--- src/rtl/rv32i_stage_buffer.sv ---
// Packet types shared by the pipeline stages, and an in-order FIFO buffer between two stages.
// The buffer presents a no-op bubble when empty and strips register write-back from packets targeting x0.
package rv32i_pkg;

  typedef struct packed {
    logic [31:0] rs1_val;
    logic [31:0] rs2_val;
    logic [31:0] imm;
  } rv32i_data_t;

  typedef struct packed {
    logic [6:0] opcode;
    logic [4:0] rd;
    logic [2:0] funct3;
    logic [4:0] rs1;
    logic [4:0] rs2;
    logic [6:0] funct7;
  } rv32i_inst_t;

  typedef struct packed {
    logic [3:0] ex;
    logic [1:0] mem;
    logic       wb;
    logic       load_regfile;
    logic       data_mem_read;
    logic       data_mem_write;
    logic [3:0] data_mem_byte_enable;
  } rv32i_ctrl_t;

  typedef struct packed {
    logic [31:0] pc;
    rv32i_data_t data;
    rv32i_inst_t inst;
    rv32i_ctrl_t ctrl;
  } rv32i_packet_t;

endpackage

module rv32i_stage_buffer
  import rv32i_pkg::*;
#(
  parameter  int DEPTH = 2,
  localparam int CNT_W = $clog2(DEPTH) + 1
) (
  input  logic                clk,
  input  logic                rst,
  input  logic                flush,
  input  logic                in_valid,
  output logic                in_ready,
  input  rv32i_packet_t       in_packet,
  output logic                out_valid,
  input  logic                out_ready,
  output rv32i_packet_t       out_packet,
  output logic [CNT_W-1:0]    count,
  output logic [15:0]         drop_cnt
);

  localparam int              PTR_W = (DEPTH > 1) ? $clog2(DEPTH) : 1;
  localparam logic [CNT_W-1:0] FULL = CNT_W'(DEPTH);
  localparam rv32i_packet_t   BUBBLE = '0;

  if (DEPTH < 2 || DEPTH > 8 || (DEPTH & (DEPTH - 1)) != 0) begin : g_bad_depth
    $error("rv32i_stage_buffer: DEPTH must be a power of two in 2..8");
  end

  function automatic rv32i_packet_t sanitise(input rv32i_packet_t p);
    rv32i_packet_t s;
    s = p;
    if (p.inst.rd == 5'd0) begin
      s.ctrl.load_regfile = 1'b0;
      s.ctrl.wb           = 1'b0;
    end
    return s;
  endfunction

  function automatic logic [15:0] sat_add16(input logic [15:0] base, input logic [CNT_W:0] inc);
    logic [16:0] sum;
    sum = {1'b0, base} + 17'(inc);
    if (sum[16]) return 16'hFFFF;
    return sum[15:0];
  endfunction

  rv32i_packet_t        entry_p0 [DEPTH];
  logic [DEPTH-1:0]     vld_p0;
  logic [PTR_W-1:0]     head_p0;
  logic [PTR_W-1:0]     tail_p0;
  logic [CNT_W-1:0]     count_p0;
  logic [15:0]          drop_p0;

  logic                 enq;
  logic                 deq;
  logic [CNT_W:0]       drop_inc;

  // Handshake decode: in_ready depends only on registered occupancy, flush and reset.
  assign in_ready  = rst & (count_p0 < FULL) & ~flush;
  assign out_valid = (count_p0 != '0);
  assign enq       = in_valid & in_ready;
  assign deq       = out_valid & out_ready;

  // A packet taken by downstream on the flush edge is not a drop.
  assign drop_inc  = {1'b0, count_p0} - (CNT_W + 1)'(deq) + (CNT_W + 1)'(in_valid);

  // Storage stage: payload is not reset, only the bookkeeping that qualifies it.
  always_ff @(posedge clk) begin
    if (enq) entry_p0[tail_p0] <= sanitise(in_packet);
  end

  always_ff @(posedge clk or negedge rst) begin
    if (!rst) begin
      vld_p0   <= '0;
      head_p0  <= '0;
      tail_p0  <= '0;
      count_p0 <= '0;
      drop_p0  <= '0;
    end else if (flush) begin
      vld_p0   <= '0;
      head_p0  <= '0;
      tail_p0  <= '0;
      count_p0 <= '0;
      drop_p0  <= sat_add16(drop_p0, drop_inc);
    end else begin
      if (deq) begin
        vld_p0[head_p0] <= 1'b0;
        head_p0         <= head_p0 + PTR_W'(1);
      end
      if (enq) begin
        vld_p0[tail_p0] <= 1'b1;
        tail_p0         <= tail_p0 + PTR_W'(1);
      end
      count_p0 <= count_p0 + CNT_W'(enq) - CNT_W'(deq);
    end
  end

  // Output stage: head entry straight from storage, bubble whenever empty.
  assign out_packet = out_valid ? entry_p0[head_p0] : BUBBLE;
  assign count      = count_p0;
  assign drop_cnt   = drop_p0;

  a_no_enq_full : assert property (@(posedge clk) disable iff (!rst)
    !(enq && count_p0 == FULL));

  a_count_bound : assert property (@(posedge clk) disable iff (!rst)
    count_p0 <= FULL);

  a_bubble_noop : assert property (@(posedge clk) disable iff (!rst)
    !out_valid |-> (out_packet.ctrl.ex == '0 && out_packet.ctrl.mem == '0 && !out_packet.ctrl.wb));

  a_head_valid : assert property (@(posedge clk) disable iff (!rst)
    out_valid |-> vld_p0[head_p0]);

endmodule

--- config.mk ---
export PLATFORM = asap7
export DESIGN_NAME = rv32i_stage_buffer
export DESIGN_NICKNAME = d
export VERILOG_FILES = /design/src/rtl/rv32i_stage_buffer.sv
export SDC_FILE = /design/constraint.sdc
export NUM_CORES = 1
export LEC_CHECK = 0
export BUFFER_PORTS_ARGS = -buffer_cell BUFx2_ASAP7_75t_R
export CAP_MARGIN = 20
export CORE_ASPECT_RATIO = 1.5
export CORE_MARGIN = 1
export CORE_UTILIZATION = 51
export CORNER = TC
export CTS_CLUSTER_DIAMETER = 8
export DETAILED_ROUTE_END_ITERATION = 16
export GPL_TIMING_DRIVEN = 0
export PLACE_DENSITY = 0.85
export SETUP_SLACK_MARGIN = 40.0
export SYNTH_ARGS = -nofsm -noshare
export SYNTH_HDL_FRONTEND = slang
export SYNTH_SLANG_ARGS = --single-unit
--- constraint.sdc ---
# times in ps, capacitances in fF
create_clock -name clk -period 480 [get_ports clk]
set_input_delay 48 -clock clk [delete_from_list [all_inputs] [get_ports clk]]
set_output_delay 48 -clock clk [all_outputs]
set_load 5 [all_outputs]
==> results of run 1 <==
## critical path, stage by stage, from the launching register on
cell and delay (ps):
DFFASRHQNx1 61, BUFx6f 26, AND2x4 21, AO21x1 28, NAND2x1 30, FAx1 65, AND5x1 49, AO21x2 28
AOI21x1 19, BUFx6f 26, OR5x1 48, AO21x2 25
## cell usage after synthesis, types with 3 or more instances
library cell    n
OA21x2          7
AND2x2          9
DFFHQNx1      348
OAI21x1         4
NAND2x1       190
INVx1         197
NOR2x1        349
AO21x2          3
AOI21x1         3
BUFx6f          3
BUFx2         107
AO21x1        355
OR3x1           8
XNOR2x2         7
BUFx3          34
DFFASRHQNx1    20
OR5x1           6
OR4x1           6
OA211x2       174
AND3x1          7
## kinds of logic (layout without fill, tap and decap cells)
family                   Yosys count  after routing
AND/OR/NAND/NOR                  583            583
AO/OA/AOI/OAI                    550            550
flip-flops                       368            368
buffers and inverters            343           1100
XOR/XNOR                           9              9
adder cells (fa/ha/maj)            3              3
other                              1             20
## what timing repair did
action / 4_1_cts / 5_1_grt
endpoints found under the setup margin: 5 / 114
endpoints found under the hold margin: 370 / 0
hold buffers: 351 / 0
setup buffers: 0 / 2
resized for setup: 0 / 1
## stage by stage
step | util [%] | area [um2] | std cells
2_1_floorplan | - | 237.4 | 1876
3_3_place_gp | 58.76 | 270.1 | 2440
3_5_place_dp | 58.76 | 270.1 | 2440
4_1_cts | 66.01 | 303.4 | 2825
5_1_grt | 66.08 | 303.7 | 2827
6_report | 66.08 | 303.7 | 2827
## sequential cells by signal (all words and copies together) (netlist names)
signal,cells
count,2
head_p0,1
tail_p0,1
entry_p0,348
drop_cnt,16
## routing by layer
layer | vias up | wire [um]
M7 | - | 0
M6 | 0 | 0
M5 | 0 | 231
M4 | 214 | 846
M3 | 1512 | 3105
M2 | 10110 | 2010
M1 | 7523 | -
## report_power, final
| part | internal (mW) | switching [mW] | total [mW] |
|---|---|---|---|
| combinational | 0.411 | 0.338 | 0.749 |
| sequential | 1.28 | 0.186 | 1.47 |
| clock | 0.294 | 0.314 | 0.608 |
| total | 1.99 | 0.838 | 2.83 |
## worst min-delay path by stage
stage,to,startpoint,slack [ps],cells after the start
after floorplan,count[0],rst,27,0
after global placement,drop_cnt[15],drop_cnt[15],60,1
after detailed placement,drop_cnt[15],drop_cnt[15],59,1
after CTS,drop_cnt[8],rst,1,3
after global routing,drop_cnt[8],rst,1,3
final,drop_cnt[8],rst,3,3
## final cells by class
cell class | instances | share of cell area [%]
inverter | 199 | 2.885
clock buffer | 28 | 2.194
tie | 20 | 0.2880
tap | 194 | 1.862
multi-input combinational | 1145 | 35.42
clock inverter | 6 | 0.3552
sequential | 368 | 35.90
buffer | 144 | 3.691
timing repair buffer | 723 | 17.40
==> run_results.csv, run 1 <==
group,metric,value,unit
setup_path,critPathCaptureType,"register",
die,io_pins,373,
die,die_width,19.59,um
clock_network,cts-htree-levels,1,
setup_path,r2r-end,"drop_cnt[9]",
logic_synthesis,synth.cell_area,236.6,um2
setup_path,critical_path_arrival,523,ps
finish,multi_input_combinational_cell_area,107.6,um2
finish,nFillCells,1999,
grt,gr-max-usage-layer,"M3",
setup_path,worst-path-max-fanout,10,
die,fp-row-count,97,
finish,layout-drive-gt1-share,42.31,%
drt,postRouteAntennaNets,0,
power,cellLeakagePower,264.4,nW
run_status,run_status,"finished clean",
setup_path,reg2reg_setup_slack,41,ps
power,vdd_drop_max,3.597,mV
setup_path,critPathRequiredTime,563,ps
die,floorplan.die.height,28.38,um
sta,number_of_hold_violations_in_the_final_report,0,
clock_network,ctsLongestPathBuffers,3,
clock_network,clkSlewWorstSetupHoldPaths,19,ps
setup_path,worst-r2r-cell-count,11,
setup_path,timing.critical_path.from,"count[0]",
sta,final_max_slew_viol_count,0,
job,timing.max_cap.violations,0,
die,die_area,555.8,um2
sta,worst-slew-pin-transition,90.94,ps
clock_network,cts-root-buf,"BUFx8",
setup_path,worst_setup_path_start_kind,"register",
drt,drt_wirelength,6193,um
grt,first_global_vias,18680,
placement,port-buffer-count,370,
logic_synthesis,synth-async-reset-ratio,5.435,%
logic_synthesis,main_combinational_cell_family_by_area_after_synthesis,"compound AO/OA/AOI/OAI gates",
setup_path,timing_worst_setup_path_type,"register to register",
logic_synthesis,netlist_top_cells_area,"DFFHQNx1 43%, AO21x1 13%, NOR2x1 13%",
grt,global_route_wire_length_before_repair,9579,um
drt,dr.pass1.iters,5,
drt,post_drt_via_cell_ratio,6.847,
logic_synthesis,netlist.area_leader.share,42.89,%
setup_path,worstSetupEndpoint,"drop_cnt[9]",
logic_synthesis,synth_warnings,1,
finish,area_growth_syn_to_layout,28.38,%
power,report.power.total,2.825,mW
drt,routed_len_inst,2.191,um
sta,final.setup.worst_slack,40.77,ps
power,power_density_normalized_to_cell_area,9301,nW/um2
finish,sequential_cell_area,109.1,um2
placement,routabilityCongestion,0.5838,
logic_synthesis,yosysUniqueCellTypes,34,
grt,groute.layer.m3.usage,28.56,%
logic_synthesis,synth.ff_latch_count,368,
grt,global_route.overflow_total,0,
worst_hold_path,worst_hold_path_type,"input port to async pin",
drt,num_vias,19360,
finish,layout.cells.most_common,"BUFx2",
finish,antenna-diode-count,0,
placement,dp_worst_setup_slack,40.25,ps
die,initial_core_util,51.48,%
grt,globalRoutem2Util,27.29,%
logic_synthesis,share_of_synthesized_area_occupied_by_flip_flops_and_latches,46.09,%
sta,slew-limit-headroom,71.58,%
sta,max_freq,2277,MHz
sta,hold_ws,2.643,ps
finish,num-nets-final,2801,
logic_synthesis,netlist_instances,1857,
clock_network,clock_latency_on_the_worst_skew_pair,91,ps
placement,hpwlAfterDp,4300,um
clock_network,tritoncts,"built",
sta,setup_viol,0,
clock_network,numClockSinks,368,
logic_synthesis,synth_largest_area_cell,"DFFHQNx1",
die,coreArea,459.6,um2
sta,clock_skew,9.262,ps
logic_synthesis,synth_compound_area_share,22.84,%
logic_synthesis,synth_top_flop_cell,"DFFHQNx1",
drt,drt_iter0_markers,273,
grt,gr-usage-all-layers,13.15,%
logic_synthesis,post_synth_fa_ha_maj_area_fraction,0.2280,%
setup_path,rr_startpoint,"count[0]",
sta,final.min_clock_period,439.2,ps
sta,setup_tns,0,ps
finish,most-common-layout-cells,"833 x BUFx2, 355 x AO21x1, 349 x NOR2x1",
logic_synthesis,synth-simple-area-share,21.77,%
clock_network,tritoncts.num_buffers,19,
logic_synthesis,synth_xor_area_share,0.6101,%
grt,grt_max_degree,28,
drt,remaining_drc_errors,0,
sta,min_period_over_period,91.51,%
grt,grt_use_m4,4.781,%
sta,unrepaired_setup_endpoints_after_global_routing,"no",
logic_synthesis,syn_avg_cell_area,0.1274,um2
No activity file was read; power rests on OpenSTA's default activity.
==> run 2: changes to the inputs <==
--- a/config.mk
+++ b/config.mk
@@ -7,14 +7,16 @@
 export LEC_CHECK = 0
 export BUFFER_PORTS_ARGS = -buffer_cell BUFx2_ASAP7_75t_R
 export CAP_MARGIN = 20
+export CELL_PAD_IN_SITES_DETAIL_PLACEMENT = 0
+export CELL_PAD_IN_SITES_GLOBAL_PLACEMENT = 2
 export CORE_ASPECT_RATIO = 1.5
 export CORE_MARGIN = 1
-export CORE_UTILIZATION = 51
+export CORE_UTILIZATION = 36
 export CORNER = TC
 export CTS_CLUSTER_DIAMETER = 8
 export DETAILED_ROUTE_END_ITERATION = 16
 export GPL_TIMING_DRIVEN = 0
-export PLACE_DENSITY = 0.85
+export PLACE_DENSITY = 0.91
 export SETUP_SLACK_MARGIN = 40.0
 export SYNTH_ARGS = -nofsm -noshare
 export SYNTH_HDL_FRONTEND = slang
==> run 2 against run 1 <==
Effect of this change:
- via count increased by 4.7%
- critical path depth fell by 5
- sequential share of layout area down 3.3 points
- setup slack gained 11 ps
- die area up 38%
==> run_results.csv, run 2 (same netlist as run 1, synthesis figures left out) <==
group,metric,value,unit
finish,register_name_with_the_most_flops,"entry_p0",
clock_network,ctsLongestPathBuffers,3,
drt,route.m4.wl,651,um
power,vdd_drop_max,4.263,mV
drt,routed_len_inst,2.118,um
clock_network,clkSlewWorstSetupHoldPaths,19,ps
drt,dr.pass1.iters,4,
setup_path,critPathCaptureType,"output pin",
sta,setup_tns,0,ps
run_status,run_status,"finished clean",
drt,wirelength_m2,2428,um
sta,final_max_slew_viol_count,0,
grt,first_global_vias,19210,
die,die_width,22.93,um
sta,number_of_hold_violations_in_the_final_report,0,
finish,antenna-diode-count,0,
clock_network,numClockSinks,368,
placement,hpwlAfterDp,4721,um
setup_path,critical_path_arrival,381,ps
setup_path,critical_path.slowest_cell,"DFFASRHQNx1",
grt,global_route.overflow_total,0,
grt,gr-usage-all-layers,10.21,%
finish,most-common-layout-cells,"1124 x BUFx2, 355 x AO21x1, 349 x NOR2x1",
die,io_pins,373,
finish,area_growth_syn_to_layout,41.38,%
setup_path,worst-path-max-fanout,10,
sta,slew-limit-headroom,71.30,%
finish,largest_register_ffs,348,
setup_path,crit_top_cell,"BUFx2",
drt,num_vias,20270,
drt,drt_iter0_markers,325,
power,report.power.total,3.234,mW
sta,clock_skew,11.79,ps
sta,final.min_clock_period,428.5,ps
die,floorplan.die.height,33.40,um
power,seq_power_share,45.3,%
power,power.internal,2.247,mW
sta,setup_viol,0,
drt,m3RoutedLength,3406,um
job,timing.max_cap.violations,0,
placement,routabilityCongestion,0.5619,
clock_network,cts-root-buf,"BUFx8",
die,die_area,765.9,um2
clock_network,tritoncts,"built",
sta,unrepaired_setup_endpoints_after_global_routing,"yes",
drt,postRouteAntennaNets,0,
drt,drt_wirelength,6737,um
sta,min_period_over_period,89.28,%
setup_path,reg2reg_setup_slack,59,ps
die,initial_core_util,36.46,%
setup_path,timing_worst_setup_path_type,"register to output pin",
power,power_density_normalized_to_cell_area,9668,nW/um2
die,coreArea,648.9,um2
sta,hold_ws,4.596,ps
setup_path,critPathRequiredTime,432,ps
placement,port-buffer-count,370,
grt,global_route_wire_length_before_repair,10140,um
drt,post_drt_via_cell_ratio,6.371,
power,share_comb_of_total_power,26.6,%
drt,remaining_drc_errors,0,
die,fp-row-count,115,
grt,grt_max_degree,26,
clock_network,cts-htree-levels,1,
setup_path,timing.critical_path.cells,"BUFx2 -> BUFx2 -> BUFx2 -> NAND2x1 -> OA211x2 -> BUFx2",
setup_path,max_stage_delay,56,ps
finish,num-nets-final,3110,
clock_network,clock_latency_on_the_worst_skew_pair,102,ps
setup_path,worst_setup_path_start_kind,"register",
clock_network,tritoncts.num_buffers,28,
sta,max_freq,2333,MHz
power,clockPowerShare,28.1,%
sta,worst-slew-pin-transition,91.85,ps
worst_hold_path,worst_hold_path_type,"input port to register",
power,swShare,30.50,%
finish,layout.cells.most_common,"BUFx2",
power,netSwitchingPower,986.2,uW
finish,layout-drive-gt1-share,48.56,%
power,cellLeakagePower,294.5,nW
## run 2: changes by cell type in the layout (fill, tap and decap cells not counted), moves of 2 or more
cell	previous run	this run
BUFx4f	2	0
BUFx10	2	0
BUFx8	3	5
BUFx16f	16	25
BUFx3	34	39
CKINVDCx10	0	3
CKINVDCx11	0	2
BUFx2	833	1124
CKINVDCx16	0	2
## run 2: layout make-up
type                    instances  area, um2
flip-flops and latches        368      109.1
well taps                     230      6.707
multi-input cells            1145      107.6
tie cells                      20     0.8748
plain buffers                 144      11.26
repair buffers               1023      74.68
clock inverters                21      6.197
clock buffers                  31      9.331
fillers                      3270      314.4
inverters                     199      8.763
## run 2: stage by stage
step	utilization (%)	instances	worst slack, ps	instance area (um2)
global placement	41.78	2476	41.79	271.1
detailed placement	41.78	2476	38.98	271.1
finish	51.55	3181	51.45	334.5
CTS	49.93	3038	39.54	324.0
floorplan	-	1876	77.57	237.4
global route	51.55	3181	31.72	334.5
## run 2: metal layers
| metal | up-vias | part of all wire (%) | GRT usage [%] |
|---|---|---|---|
| M7 | - | 0 | 0 |
| M6 | 0 | 0.045 | 0 |
| M5 | 2 | 3.7 | 2.853 |
| M4 | 206 | 9.7 | 3.134 |
| M3 | 1147 | 51 | 21.79 |
| M2 | 10760 | 36 | 21.75 |
| M1 | 8150 | - | - |
## run 2: worst paths after layout
| kind | startpoint | cells after the start | to |
|---|---|---|---|
| worst min register to register | drop_cnt[15] | 1 | drop_cnt[15] |
| worst min-delay path | in_packet[46] | 4 | entry_p0[1][46] |
| max in group asynchronous | rst | 4 | tail_p0 |
| worst max register to register | count[0] | 11 | drop_cnt[5] |
| min in group asynchronous | rst | 4 | drop_cnt[8] |
| worst max-delay path | head_p0 | 6 | out_packet[137] |
## run 2: worst max-delay path, delay by kind of cell, from the launching register on
family,cells,cell delay (ps)
AOI/OAI and AO/OA,1,39
buffers and inverters,4,159
DFF,1,56
and+or+nand+nor,1,14
## run 2: timing repair
| action | CTS | global route |
|---|---|---|
| setup buffers | 3 | 0 |
| pin swaps | 0 | 1 |
| hold buffers | 507 | 143 |
| endpoints found under the setup margin | 131 | 98 |
| gates resized for setup | 3 | 2 |
| endpoints found under the hold margin | 372 | 100 |
## run 2: power by group through the flow
stage,Sequential [mW],Combinational [mW],Clock [mW]
after floorplan,1.48,0.579,0
after global placement,1.49,0.677,0
after detailed placement,1.49,0.685,0
after CTS,1.47,0.821,0.917
after global routing,1.48,0.905,0.945
final,1.47,0.860,0.909
